`config.mk`:
```
export PLATFORM = asap7
export DESIGN_NAME = ammo_loader
export DESIGN_NICKNAME = d
export VERILOG_FILES = /design/src/rtl/ship_pkg.sv /design/src/rtl/stock_counter.sv /design/src/rtl/ammo_loader.sv
export SDC_FILE = /design/constraint.sdc
export NUM_CORES = 1
export LEC_CHECK = 0
export ABC_AREA = 1
export BUFFER_PORTS_ARGS = -buffer_cell BUFx2_ASAP7_75t_R
export CORE_ASPECT_RATIO = 1.25
export CORE_UTILIZATION = 25
export CORNER = BC
export DETAILED_ROUTE_END_ITERATION = 8
export GPL_TIMING_DRIVEN = 1
export SYNTH_ARGS = -nofsm -noshare
export SYNTH_HDL_FRONTEND = slang
export SYNTH_SLANG_ARGS = --single-unit
export TNS_END_PERCENT = 100
```
`constraint.sdc`:
```
# times in ps, capacitances in fF
create_clock -name clk -period 660 [get_ports clk]
set_input_delay 132 -clock clk [delete_from_list [all_inputs] [get_ports clk]]
set_output_delay 132 -clock clk [all_outputs]
set_load 1 [all_outputs]
```
`src/rtl/ship_pkg.sv`:
```
// Shared ship-wide definitions: mode codes, ammo-loader state encoding and defaults.
// Also used by the weapons block for ATTACK_MODE.
package ship_pkg;

    localparam logic [3:0]  ATTACK_MODE      = 4'b0010;
    localparam int unsigned MAX_AMMO_DEFAULT = 300;

    typedef enum logic [1:0] {
        ST_IDLE  = 2'd0,
        ST_LATCH = 2'd1,
        ST_XFER  = 2'd2,
        ST_DONE  = 2'd3
    } loader_state_t;

    function automatic int unsigned max_uint(input int unsigned a, input int unsigned b);
        return (a > b) ? a : b;
    endfunction

endpackage

```
`src/rtl/stock_counter.sv`:
```
// Saturating stockpile counter: debit and credit land in the same cycle, and the
// result clamps at the all-ones value. The debit never exceeds the current count.
module stock_counter #(
    parameter int unsigned SW = 12
) (
    input  logic          clk,
    input  logic          rst_n,
    input  logic [SW-1:0] i_add,
    input  logic [SW-1:0] i_sub,
    output logic [SW-1:0] o_stock,
    output logic [SW-1:0] o_stock_nxt
);

    logic [SW-1:0] r_stock;
    logic [SW:0]   w_sum;

    // One guard bit holds any carry from (stock - sub) + add; clamp on carry.
    assign w_sum       = ({1'b0, r_stock} - {1'b0, i_sub}) + {1'b0, i_add};
    assign o_stock_nxt = w_sum[SW] ? {SW{1'b1}} : w_sum[SW-1:0];
    assign o_stock     = r_stock;

    // NOTE: sequential state uses non-blocking assignments so every register
    // samples pre-edge values regardless of block ordering.
    always_ff @(posedge clk or negedge rst_n) begin
        if (!rst_n) begin
            r_stock <= '0;
        end else begin
            r_stock <= o_stock_nxt;
        end
    end

endmodule

```
`src/rtl/ammo_loader.sv`:
```
// Supply-side ammo loader: accepts reload requests, streams rounds into the
// weapon magazine in chunks while debiting the stockpile, then pulses done.
module ammo_loader
    import ship_pkg::*;
#(
    parameter int unsigned N        = 9,
    parameter int unsigned MAX_AMMO = MAX_AMMO_DEFAULT,
    parameter int unsigned CHUNK    = 16,
    parameter int unsigned SW       = 12
) (
    input  logic          clk,
    input  logic          rst,
    input  logic [3:0]    mode,
    input  logic          reload_req,
    input  logic [N-1:0]  cur_ammo,
    input  logic          restock_valid,
    input  logic [SW-1:0] restock_amt,
    output logic [N-1:0]  ammo_out,
    output logic          loading,
    output logic          reload_done,
    output logic [SW-1:0] stock,
    output logic          error
);

    localparam int unsigned WW = max_uint(N, SW);

    loader_state_t r_state, w_state_nxt;
    logic [N-1:0]  r_ammo, w_ammo_nxt;
    logic          r_loading, w_loading_nxt;
    logic          r_done, w_done_nxt;
    logic          r_error, w_error_nxt;

    logic          w_attack;
    logic [WW-1:0] w_room;
    logic [WW-1:0] w_stock_wide;
    logic [WW-1:0] w_step;
    logic [SW-1:0] w_sub;
    logic [SW-1:0] w_add;
    logic [SW-1:0] w_stock_nxt;

    assign w_attack     = (mode == ATTACK_MODE);
    assign w_room       = WW'(MAX_AMMO) - WW'(r_ammo);
    assign w_stock_wide = WW'(stock);

    // step = min(CHUNK, room left in the magazine, stockpile)
    always_comb begin
        w_step = WW'(CHUNK);
        if (w_room < w_step)       w_step = w_room;
        if (w_stock_wide < w_step) w_step = w_stock_wide;
    end

    assign w_sub = (r_state == ST_XFER) ? w_step[SW-1:0] : '0;
    assign w_add = restock_valid ? restock_amt : '0;

    stock_counter #(.SW(SW)) u_stock (
        .clk        (clk),
        .rst_n      (rst),
        .i_add      (w_add),
        .i_sub      (w_sub),
        .o_stock    (stock),
        .o_stock_nxt(w_stock_nxt)
    );

    always_ff @(posedge clk or negedge rst) begin
        if (!rst) begin
            r_state <= ST_IDLE;
        end else begin
            r_state <= w_state_nxt;
        end
    end

    // NOTE: every signal driven here gets a default first, so no path leaves it
    // unassigned and no latch is inferred.
    always_comb begin
        w_state_nxt = r_state;
        w_ammo_nxt  = r_ammo;
        w_done_nxt  = 1'b0;
        w_error_nxt = 1'b0;
        case (r_state)
            ST_IDLE: begin
                if (reload_req) begin
                    if (w_attack || (stock == '0)) begin
                        w_error_nxt = 1'b1;
                    end else if (cur_ammo >= N'(MAX_AMMO)) begin
                        w_done_nxt = 1'b1;
                    end else begin
                        w_ammo_nxt  = cur_ammo;
                        w_state_nxt = ST_LATCH;
                    end
                end
            end
            ST_LATCH: begin
                w_state_nxt = w_attack ? ST_DONE : ST_XFER;
            end
            ST_XFER: begin
                // An abort still lets this cycle's step land; it only ends the transfer.
                w_ammo_nxt = r_ammo + w_step[N-1:0];
                if (w_attack || (w_ammo_nxt == N'(MAX_AMMO)) || (w_stock_nxt == '0)) begin
                    w_state_nxt = ST_DONE;
                end
            end
            ST_DONE: begin
                w_state_nxt = ST_IDLE;
            end
            default: begin
                w_state_nxt = ST_IDLE;
            end
        endcase
        if (w_state_nxt == ST_DONE) begin
            w_done_nxt = 1'b1;
        end
        w_loading_nxt = (w_state_nxt != ST_IDLE);
    end

    always_ff @(posedge clk or negedge rst) begin
        if (!rst) begin
            r_ammo    <= '0;
            r_loading <= 1'b0;
            r_done    <= 1'b0;
            r_error   <= 1'b0;
        end else begin
            r_ammo    <= w_ammo_nxt;
            r_loading <= w_loading_nxt;
            r_done    <= w_done_nxt;
            r_error   <= w_error_nxt;
        end
    end

    assign ammo_out    = r_ammo;
    assign loading     = r_loading;
    assign reload_done = r_done;
    assign error       = r_error;

endmodule

```
==> results of run 1 <==
[report_power, final]
| part | switching [mW] | internal (mW) |
|---|---|---|
| clock | 0.0200 | 0.0119 |
| sequential | 0.0348 | 0.0991 |
| combinational | 0.308 | 0.256 |
[synthesized netlist by cell type, drive strengths merged, types with 8 or more instances]
master | instances | area share
OA21 | 8 | 0.019
NAND2 | 51 | 0.11
AND3 | 9 | 0.018
OAI21 | 18 | 0.049
DFFASRHQN | 26 | 0.23
INV | 77 | 0.080
AND2 | 23 | 0.048
NAND3 | 12 | 0.048
AOI21 | 20 | 0.055
XOR2 | 21 | 0.079
NOR2 | 37 | 0.080
AO21 | 12 | 0.025
FA | 10 | 0.048
[cell families (layout without fill, tap and decap cells)]
group | count (synthesis) | count (layout) | synth area share
simple gates | 146 | 146 | 0.335
buf+inv | 84 | 133 | 0.100
compound gates | 69 | 69 | 0.182
xor+xnor | 26 | 26 | 0.0975
flops | 26 | 26 | 0.230
fa+ha+maj | 12 | 12 | 0.0539
other cells | 1 | 26 | 0.00102
[worst reg2reg max path, delay by kind of cell (launching register included)]
| family | cells | stage delay (ps) |
|---|---|---|
| and+or+nand+nor | 13 | 230 |
| buffers and inverters | 4 | 49 |
| adders and majority gates | 3 | 110 |
| DFF | 1 | 64 |
| AOI/OAI and AO/OA | 8 | 120 |
[flip-flops by register name (all words and copies together) (netlist names)]
name	count
reload_done	1
u_stock.o_stock	12
ammo_out	9
r_state	2
loading	1
error	1
[layer usage]
layer / wire length (um) / vias to the layer above / share of wire
M6: 0 / 0 / 0
M1: - / 1238 / -
M7: 0 / - / 0
M5: 27 / 0 / 0.030
M4: 66 / 25 / 0.073
M2: 357 / 1659 / 0.40
M3: 451 / 136 / 0.50
[final timing paths]
path / startpoint / cells past startpoint / slack (ps) / endpoint
max in group asynchronous: rst / 1 / 542 / u_stock.o_stock[8]
setup / recovery: ammo_out[0] / 28 / 74 / loading
hold / removal: ammo_out[5] / 1 / 47 / ammo_out[5]
hold reg to reg: ammo_out[5] / 1 / 47 / ammo_out[5]
min in group asynchronous: rst / 1 / 100 / u_stock.o_stock[2]
setup reg to reg: ammo_out[0] / 28 / 74 / loading
[layout by cell type, fill, tap and decap left out, drive strengths merged]
| master | instances |
|---|---|
| AO32 | 7 |
| AO221 | 2 |
| OR2 | 6 |
| NAND3 | 12 |
| DFFASRHQN | 26 |
| AOI22 | 1 |
| TIEHI | 26 |
| AOI21 | 20 |
| XNOR2 | 5 |
| FA | 10 |
| AO21 | 12 |
| INV | 78 |
| OR5 | 2 |
| OR4 | 4 |
| OA31 | 1 |
| OA21 | 8 |
| AND3 | 9 |
| OAI21 | 18 |
| BUF | 55 |
| AND2 | 23 |
| NOR2 | 37 |
| XOR2 | 21 |
| AND4 | 1 |
| NAND2 | 51 |
| AND5 | 1 |
| MAJ | 2 |
[layout make-up]
| cell class | instances | area share |
|---|---|---|
| Inverter | 77 | 0.0679 |
| Tap cell | 106 | 0.0615 |
| Tie cell | 26 | 0.0226 |
| Timing Repair Buffer | 52 | 0.0754 |
| Clock buffer | 3 | 0.00609 |
| Sequential cell | 26 | 0.196 |
| Multi-Input combinational cell | 253 | 0.569 |
| Clock inverter | 1 | 0.00145 |
==> reports/results.txt, run 1 <==
status - completed
Worst Tran Pin Value - 89.1 ps
RSZ-0062 raised after global routing - no
Antenna diodes - 0
Worst setup EP type - flop
cell count after synthesis - 364
Slew Limit Fails - 0
fin cells - 544
GP Congestion - 0.556
highest-utilization routing layer at the global route stage - M2
number of sinks handled by clock tree synthesis - 26
multi-input logic area - 28.6 um2
maximum ir drop on the vdd rail - 2610 uV
total design power - 730 uW
count of instances resized after the clock tree is built - 0
number of buffers on the longest clock path - 2
CTS Hold Buffers Added - 0
fraction of final layout cells sized beyond drive strength 1 - 0.301
number of buffers inserted during clock tree synthesis - 3
final antenna-violating net count - 0
estimated wirelength of the detail-placed design - 783 um
Cells after DPL - 540
critical path arrival - 615 ps
GRT Resource Usage Total - 0.0494
area growth from synthesis to layout - 17.5%
wire length of the first global-routing pass - 1.47 mm
setup slack of the critical path after layout - 73.9 ps
largest net degree at the start of global routing - 27
register area share after synthesis - 0.230
distinct cell type count after synthesis - 34
TritonCTS clock tree - built
instance area at placement - 49.9 um2
GRT M3 Usage - 0.105
via count of the first global-routing pass - 2998
Worst-Skew Late Latency - 42 ps
commonest register cell after synthesis - DFFASRHQNx1
clk root buf - BUFx4
Max Cap Viol - 0
cell family with the largest share of critical-path delay - simple AND/OR/NAND/NOR gates
delay of the slowest critical-path stage - 64 ps
worst slew margin relative to its limit - 0.721
cell with the largest stage delay on the worst path - DFFASRHQNx1
path type of the worst min-delay path - flop to flop
width of the chip - 13.7 um
largest fanout on the critical path - 13
Chip Height - 16.6 um
Req. time, crit path - 689 ps
pre-CTS setup slack - 77.4 ps
final core utilization - 0.301
FF+latch count, synth - 26
initial drt markers - 27
combined buffer and inverter count along the critical path - 4
maximum level of the CTS H-tree - 1
routed wirelength normalized by instance count - 1.66 um
IO Count - 53
final-layout worst hold slack - 46.8 ps
total overflow reported by the global router - 0
launching element type of the critical path - flop
DRT Pass-1 Iters - 4
final standard cell area without fillers - 50.3 um2
post-CTS setup-driven buffer insertion count - 0
setup_tns - 0 ps
M2 Use GR - 0.109
count of fill cells added during filler insertion - 838
post-layout minimum cycle time - 586 ps
number of input and output port buffers inserted - 52
Syn. warnings - 1
share of the cycle needed by the critical path after routing - 0.888
net count reported at finish - 478
Fmax - 1710 MHz
routed wire length - 903 um
average instance area after synthesis - 0.118 um2
worst setup path class - flop to flop
Die Footprint - 228 um2
count of endpoints failing hold in the final timing report - 0
Remaining DRCs - 0
proportion of synthesized flip-flops having asynchronous set or reset - 1.00
final setup vio count - 0
GR Util M4 - 0.0138
standby leakage power - 29.0 nW
Vias/cell - 5.62
via count - 3058
area of the core region - 167 um2
number of rows created at floorplan - 53
clock tree skew after final layout - 2.73 ps
Clock Pin Slew Worst Setup and Hold Paths - 22 ps
area of the mapped netlist - 42.8 um2
pwr/cell area - 14500 nW/um2
Initial Utilization - 0.256
Sequential Area - 9.86 um2
Power figures use the tool's default switching activity.
==> inputs of run 2 (changes only) <==
- ABC_AREA: 1 -> not set
==> run 2 against run 1 <==
Against the previous run:
- register-to-register slack got worse by 14 ps
- global-route usage rose by 0.26 points
- sequential share of layout area fell by 1.8 points
- final area rose by 9.9%
- flip-flop and latch count did not move
- first-iteration DRC count rose to 3.2 times the previous value
- sequential power rose by 6%
- non-clock buffer count did not move
- clock skew rose by 0.21 ps
- critical endpoint is now r_state[0]
- highest routed layer unchanged
==> reports/results.txt, run 2 <==
status - completed (unchanged)
routed wirelength normalized by instance count - 1.87 um (was 1.66 um)
count of endpoints failing hold in the final timing report - 0 (unchanged)
area of the mapped netlist - 48.5 um2 (was 42.8 um2)
fraction of final layout cells sized beyond drive strength 1 - 0.381 (was 0.301)
net count reported at finish - 510 (was 478)
TritonCTS clock tree - built (unchanged)
clock tree skew after final layout - 2.94 ps (was 2.73 ps)
sink of the worst hold path - error (was ammo_out[5])
cell count after synthesis - 411 (was 364)
pwr/cell area - 13300 nW/um2 (was 14500 nW/um2)
estimated wirelength of the detail-placed design - 895 um (was 783 um)
number of input and output port buffers inserted - 52 (unchanged)
clock group share of total power - 0.050 (was 0.044)
worst setup path class - flop to flop (unchanged)
FF+latch count, synth - 26 (unchanged)
Syn. warnings - 1 (unchanged)
DRT Pass-1 Iters - 4 (unchanged)
Switching Share - 0.450 (was 0.497)
share of Yosys cell area claimed by the top area cell type - 0.203 (was 0.230)
Slew Limit Fails - 0 (unchanged)
worst slew margin relative to its limit - 0.691 (was 0.721)
Worst setup EP type - flop (unchanged)
setup_tns - 0 ps (unchanged)
proportion of synthesized flip-flops having asynchronous set or reset - 1.00 (unchanged)
top post-synthesis cells by count - INVx1, AO21x1, NAND2x1 (was INVx1, NAND2x1, NOR2x1)
final setup vio count - 0 (unchanged)
internal power - 402 uW (was 367 uW)
Worst-Skew Late Latency - 42 ps (about the same)
most common cell after layout, fill and taps aside - BUFx2 (was INVx1)
commonest register cell after synthesis - DFFASRHQNx1 (unchanged)
maximum ir drop on the vdd rail - 2460 uV (was 2610 uV)
Max Cap Viol - 0 (unchanged)
launching element type of the critical path - flop (unchanged)
reg-to-reg endpoint - r_state[0] (was loading)
share of power burned in registers - 0.194 (was 0.183)
count of instances resized after the clock tree is built - 0 (unchanged)
via count of the first global-routing pass - 3582 (was 2998)
cell with the most instances after synthesis - INVx1 (unchanged)
maximum level of the CTS H-tree - 1 (unchanged)
share of the cycle needed by the critical path after routing - 0.909 (was 0.888)
Worst Tran Pin Value - 98.7 ps (was 89.1 ps)
setup slack of the critical path after layout - 59.8 ps (was 73.9 ps)
via count - 3933 (was 3058)
NetSw - 330 uW (was 363 uW)
Req. time, crit path - 688 ps (was 689 ps)
fin cells - 584 (was 544)
RSZ-0062 raised after global routing - no (unchanged)
area growth from synthesis to layout - 14.0% (was 17.5%)
GRT Resource Usage Total - 0.0520 (was 0.0494)
initial drt markers - 87 (was 27)
distinct cell type count after synthesis - 41 (was 34)
post-CTS setup-driven buffer insertion count - 0 (unchanged)
Cells after DPL - 580 (was 540)
number of buffers on the longest clock path - 2 (unchanged)
routed wire length - 1.09 mm (was 903 um)
top library cells by usage in the layout, fill and taps aside - BUFx2, INVx1, AO21x1 (was INVx1, BUFx2, NAND2x1)
width of the chip - 14.5 um (was 13.7 um)
critical path arrival - 629 ps (was 615 ps)
Synth area leaders - DFFASRHQNx1, AO21x1, XNOR2x2, NAND2x1, OA21x2 (was DFFASRHQNx1, NAND2x1, XOR2x2, INVx1, NOR2x1)
Vias/cell - 6.73 (was 5.62)
proportion of power drawn by combinational gates - 0.756 (was 0.773)
Chip Height - 17.6 um (was 16.6 um)
average instance area after synthesis - 0.118 um2 (about the same)
Clock Pin Slew Worst Setup and Hold Paths - 21 ps (was 22 ps)
register area share after synthesis - 0.203 (was 0.230)
number of buffers inserted during clock tree synthesis - 3 (unchanged)
path type of the worst min-delay path - flop to flop (unchanged)
GP Congestion - 0.585 (was 0.556)
number of rows created at floorplan - 57 (was 53)
IO Count - 53 (unchanged)
total overflow reported by the global router - 0 (unchanged)
post-layout minimum cycle time - 600 ps (was 586 ps)
Antenna diodes - 0 (unchanged)
Fmax - 1670 MHz (was 1710 MHz)
final-layout worst hold slack - 56.2 ps (was 46.8 ps)
largest net degree at the start of global routing - 27 (unchanged)
CTS Hold Buffers Added - 0 (unchanged)
wire length of the first global-routing pass - 1.75 mm (was 1.47 mm)
final antenna-violating net count - 0 (unchanged)
hold_sp - r_state[1] (was ammo_out[5])
number of sinks handled by clock tree synthesis - 26 (unchanged)
Remaining DRCs - 0 (unchanged)
clk root buf - BUFx4 (unchanged)
largest fanout on the critical path - 9 (was 13)
standby leakage power - 33.3 nW (was 29.0 nW)
Hold Crit Depth - 1 (unchanged)
Die Footprint - 254 um2 (was 228 um2)
post-synthesis cell type with the largest combined area - DFFASRHQNx1 (unchanged)
length in cells of the worst reg-to-reg path - 21 (was 28)
total design power - 732 uW (was 730 uW)
critical register-to-register path startpoint - ammo_out[0] (unchanged)
max FFs per register - 12 (unchanged)
setup slack of the worst register-to-register path - 60 ps (was 74 ps)
area of the core region - 191 um2 (was 167 um2)
Initial Utilization - 0.254 (was 0.256)
pre-CTS setup slack - 66.1 ps (was 77.4 ps)
==> run 2: changes by cell type in the layout (fill, tap and decap cells not counted), sizes merged, moves of 17 or more <==
cell   delta
INV      -24
OR3      +17
NOR2     -27
XNOR2    +17
AO21     +25
==> run 2: worst max path at each step <==
stage / to / slack, ps / from / cells after the start
detailed placement: r_state[0] / 66 / ammo_out[0] / 21
CTS: r_state[0] / 62 / ammo_out[0] / 21
global route: r_state[0] / 43 / ammo_out[0] / 21
global placement: r_state[0] / 75 / ammo_out[0] / 21
finish: r_state[0] / 60 / ammo_out[0] / 21
floorplan: r_state[0] / 95 / ammo_out[1] / 23
==> run 2: layer usage <==
| metal | global-route usage | wire, um | vias to the layer above |
|---|---|---|---|
| M1 | - | - | 1512 |
| M2 | 0.123 | 430 | 2213 |
| M3 | 0.110 | 550 | 196 |
| M4 | 0.0121 | 100 | 12 |
| M5 | 0.00652 | 11 | 0 |
| M6 | 0 | 0 | 0 |
| M7 | 0 | 0 | - |
==> run 2: final cells by class <==
| class | instances | area [um2] |
|---|---|---|
| sequential | 26 | 9.86 |
| timing repair buffer | 52 | 3.79 |
| fill | 871 | 136 |
| multi-input combinational | 308 | 34.2 |
| clock buffer | 4 | 0.481 |
| tie | 26 | 1.14 |
| tap | 114 | 3.32 |
| inverter | 54 | 2.41 |
==> run 2: per-stage QoR <==
stage / utilization / cell area (um2)
after floorplan: - / 49.6
after global placement: 0.286 / 54.7
after CTS: 0.289 / 55.2
after detailed placement: 0.286 / 54.7
after global routing: 0.289 / 55.2
final: 0.289 / 55.2
==> run 2: worst max-delay path: stages, from the launching register on <==
cell and delay (ps):
DFFASRHQNx1 60, AOI211x1 37, AND3x2 26, OA211x2 29, XNOR2x1 18, OA33x2 40
NAND2x1 19, AO21x1 24, NAND2x1 11, FAx1 53, FAx1 23, INVx1 18
FAx1 25, INVx1 12, MAJx2 22, MAJx2 22, OR2x2 21, AND4x1 15
OR5x1 31, OR5x1 27, OR5x1 39, NAND2x1 13
==> run 2: logic make-up (layout without fill, tap and decap cells) <==
| kind of cell | after synthesis | after routing | share of synthesized area |
|---|---|---|---|
| simple gates | 150 | 150 | 0.286 |
| other cells | 1 | 26 | 0.000903 |
| fa+ha+maj | 17 | 17 | 0.0611 |
| flops | 26 | 26 | 0.203 |
| buf+inv | 76 | 110 | 0.0894 |
| xor+xnor | 29 | 29 | 0.0966 |
| compound gates | 112 | 112 | 0.263 |
==> run 2: power by group through the flow <==
| stage | logic, mW | registers, mW | clock network [mW] |
|---|---|---|---|
| 2_1_floorplan | 0.519 | 0.118 | 0 |
| 3_3_place_gp | 0.550 | 0.143 | 0 |
| 3_5_place_dp | 0.553 | 0.144 | 0 |
| 4_1_cts | 0.554 | 0.142 | 0.0371 |
| 5_1_grt | 0.579 | 0.145 | 0.0386 |
| 6_report | 0.553 | 0.142 | 0.0366 |
==> inputs of run 3 (changes only) <==
- PLACE_DENSITY: not set -> 0.51
==> run 3 against run 2 <==
Against the previous run:
- via count decreased by 1.3%
- flip-flop and latch count stayed put
- sequential power about the same
- combinational power barely moved
- setup slack better by 2.1 ps
- hold slack worse by 0.44 ps
- global-route usage increased by 0.27 points
- die area is the same
- clock-buffer cell count fell by 1
- critical path type unchanged
- non-clock buffer count unchanged
- sequential share of layout area about the same
- critical path depth shrank 2
==> reports/results.txt, run 3 (synthesized netlist as in run 2, its figures left out) <==
cell with the largest stage delay on the worst path - FAx1 (was DFFASRHQNx1)
delay of the slowest critical-path stage - 80 ps (was 60 ps)
Max Cap Viol - 0 (unchanged)
Die Footprint - 254 um2 (unchanged)
cell chain of the critical path - AOI211x1 -> AND3x2 -> OA211x2 -> XNOR2x1 -> OA33x2 -> NAND2x1 -> AO21x1 -> NAND2x1 -> FAx1 -> FAx1 -> INVx1 -> MAJx2 -> MAJx2 -> OR2x2 -> AND4x1 -> OR5x1 -> OR5x1 -> OR5x1 -> NAND2x1 (was AOI211x1 -> AND3x2 -> OA211x2 -> XNOR2x1 -> OA33x2 -> NAND2x1 -> AO21x1 -> NAND2x1 -> FAx1 -> FAx1 -> INVx1 -> FAx1 -> INVx1 -> MAJx2 -> MAJx2 -> OR2x2 -> AND4x1 -> OR5x1 -> OR5x1 -> OR5x1 -> NAND2x1)
setup slack of the critical path after layout - 61.9 ps (was 59.8 ps)
final setup vio count - 0 (unchanged)
share of power burned in registers - 0.195 (was 0.194)
count of instances resized after the clock tree is built - 0 (unchanged)
Fmax - 1670 MHz (about the same)
Req. time, crit path - 690 ps (was 688 ps)
fraction of final layout cells sized beyond drive strength 1 - 0.381 (unchanged)
maximum ir drop on the vdd rail - 1890 uV (was 2460 uV)
Slew Limit Fails - 0 (unchanged)
GRT Resource Usage Total - 0.0547 (was 0.0520)
share of the cycle needed by the critical path after routing - 0.906 (was 0.909)
Chip Height - 17.6 um (unchanged)
number of sinks handled by clock tree synthesis - 26 (unchanged)
area of the core region - 191 um2 (unchanged)
clock tree skew after final layout - 3.13 ps (was 2.94 ps)
M3 routed WL - 589 um (was 550 um)
count of endpoints failing hold in the final timing report - 0 (unchanged)
via count - 3880 (was 3933)
Worst-Skew Late Latency - 43 ps (was 42 ps)
GRT M3 Usage - 0.119 (was 0.110)
path type of the worst min-delay path - flop to flop (unchanged)
via count of the first global-routing pass - 3609 (was 3582)
total overflow reported by the global router - 0 (unchanged)
internal power - 396 uW (was 402 uW)
worst setup path class - flop to flop (unchanged)
Antenna diodes - 0 (unchanged)
max FFs per register - 12 (unchanged)
Initial Utilization - 0.254 (unchanged)
routed wire length - 1.14 mm (was 1.09 mm)
clock group share of total power - 0.044 (was 0.050)
maximum level of the CTS H-tree - 1 (unchanged)
largest net degree at the start of global routing - 27 (unchanged)
highest-utilization routing layer at the global route stage - M2 (unchanged)
top library cells by usage in the layout, fill and taps aside - BUFx2, INVx1, AO21x1 (unchanged)
M4 Wirelength - 70 um (was 100 um)
area growth from synthesis to layout - 13.7% (was 14.0%)
Switching Share - 0.457 (was 0.450)
Vias/cell - 6.64 (was 6.73)
pre-CTS setup slack - 67.8 ps (was 66.1 ps)
NetSw - 333 uW (was 330 uW)
wire length on M2 - 464 um (was 430 um)
CTS Hold Buffers Added - 0 (unchanged)
number of rows created at floorplan - 57 (unchanged)
worst slew margin relative to its limit - 0.695 (was 0.691)
width of the chip - 14.5 um (unchanged)
Remaining DRCs - 0 (unchanged)
final antenna-violating net count - 0 (unchanged)
GP Congestion - 0.581 (was 0.585)
standby leakage power - 33.2 nW (was 33.3 nW)
number of input and output port buffers inserted - 52 (unchanged)
TritonCTS clock tree - built (unchanged)
most common cell after layout, fill and taps aside - BUFx2 (unchanged)
M2 Use GR - 0.126 (was 0.123)
setup_tns - 0 ps (unchanged)
GR Util M4 - 0.00949 (was 0.0121)
Clock Pin Slew Worst Setup and Hold Paths - 24 ps (was 21 ps)
estimated wirelength of the detail-placed design - 932 um (was 895 um)
clk root buf - BUFx4 (unchanged)
post-CTS setup-driven buffer insertion count - 0 (unchanged)
routed wirelength normalized by instance count - 1.96 um (was 1.87 um)
RSZ-0062 raised after global routing - no (unchanged)
critical path arrival - 628 ps (was 629 ps)
wire length of the first global-routing pass - 1.81 mm (was 1.75 mm)
initial drt markers - 126 (was 87)
post-layout minimum cycle time - 598 ps (was 600 ps)
cell family with the largest share of critical-path delay - simple AND/OR/NAND/NOR gates (unchanged)
pwr/cell area - 13200 nW/um2 (was 13300 nW/um2)
net count reported at finish - 510 (unchanged)
proportion of power drawn by combinational gates - 0.760 (was 0.756)
number of buffers on the longest clock path - 2 (unchanged)
launching element type of the critical path - flop (unchanged)
DRT Pass-1 Iters - 3 (was 4)
Worst Tran Pin Value - 97.6 ps (was 98.7 ps)
number of buffers inserted during clock tree synthesis - 3 (unchanged)
status - completed (unchanged)
combined buffer and inverter count along the critical path - 1 (was 2)
IO Count - 53 (unchanged)
largest fanout on the critical path - 9 (unchanged)
Worst setup EP type - flop (unchanged)
## run 3: cell types whose count changed in the layout (fill, tap and decap cells not counted)
cell   change
BUFx8      -1
INVx3      +1
## run 3: final timing paths
path                                   from                  to  slack, ps  cells past startpoint
worst max-delay path            ammo_out[0]          r_state[0]         62                     19
worst min-delay path             r_state[1]               error         56                      1
min in group asynchronous               rst         ammo_out[3]         99                      1
worst max register to register  ammo_out[0]          r_state[0]         62                     19
worst min register to register   r_state[1]               error         56                      1
max in group asynchronous               rst  u_stock.o_stock[8]        541                      1
## run 3: worst reg2reg max path, stage by stage, from the launching register on
cell         delay (ps)
DFFASRHQNx1          60
AOI211x1             38
AND3x2               26
OA211x2              29
XNOR2x1              19
OA33x2               40
NAND2x1              20
AO21x1               25
NAND2x1              14
FAx1                 80
FAx1                 36
INVx1                12
MAJx2                22
MAJx2                22
OR2x2                21
AND4x1               15
OR5x1                31
OR5x1                27
OR5x1                39
NAND2x1              12
## run 3: power groups by stage
| stage | Clock [mW] | Sequential [mW] | Combinational, mW |
|---|---|---|---|
| 2_1_floorplan | 0 | 0.118 | 0.519 |
| 3_3_place_gp | 0 | 0.144 | 0.555 |
| 3_5_place_dp | 0 | 0.144 | 0.556 |
| 4_1_cts | 0.0324 | 0.143 | 0.557 |
| 5_1_grt | 0.0343 | 0.145 | 0.582 |
| 6_report | 0.0323 | 0.142 | 0.555 |
## run 3: per-layer routing
layer,vias up,share of wire
M3,160,0.52
M1,1513,-
M2,2190,0.41
M7,-,0
M5,0,0.015
M6,0,0
M4,17,0.061
## run 3: layout make-up
class	instances	area, um2
well taps	114	3.32
clock inverters	1	0.0729
multi-input cells	308	34.2
fillers	916	136
flip-flops and latches	26	9.86
repair buffers	52	3.79
inverters	54	2.41
clock buffers	3	0.306
tie cells	26	1.14
## run 3: stage by stage
stage / utilization / instances / power [mW] / hold WS, ps / area (um2)
after floorplan: - / 436 / 0.637 / 52.8 / 49.6
after global placement: 0.286 / 580 / 0.699 / 55.4 / 54.7
after detailed placement: 0.286 / 580 / 0.700 / 56.1 / 54.7
after CTS: 0.288 / 584 / 0.732 / 56.2 / 55.1
after global routing: 0.288 / 584 / 0.761 / 58.2 / 55.1
final: 0.288 / 584 / 0.730 / 55.7 / 55.1
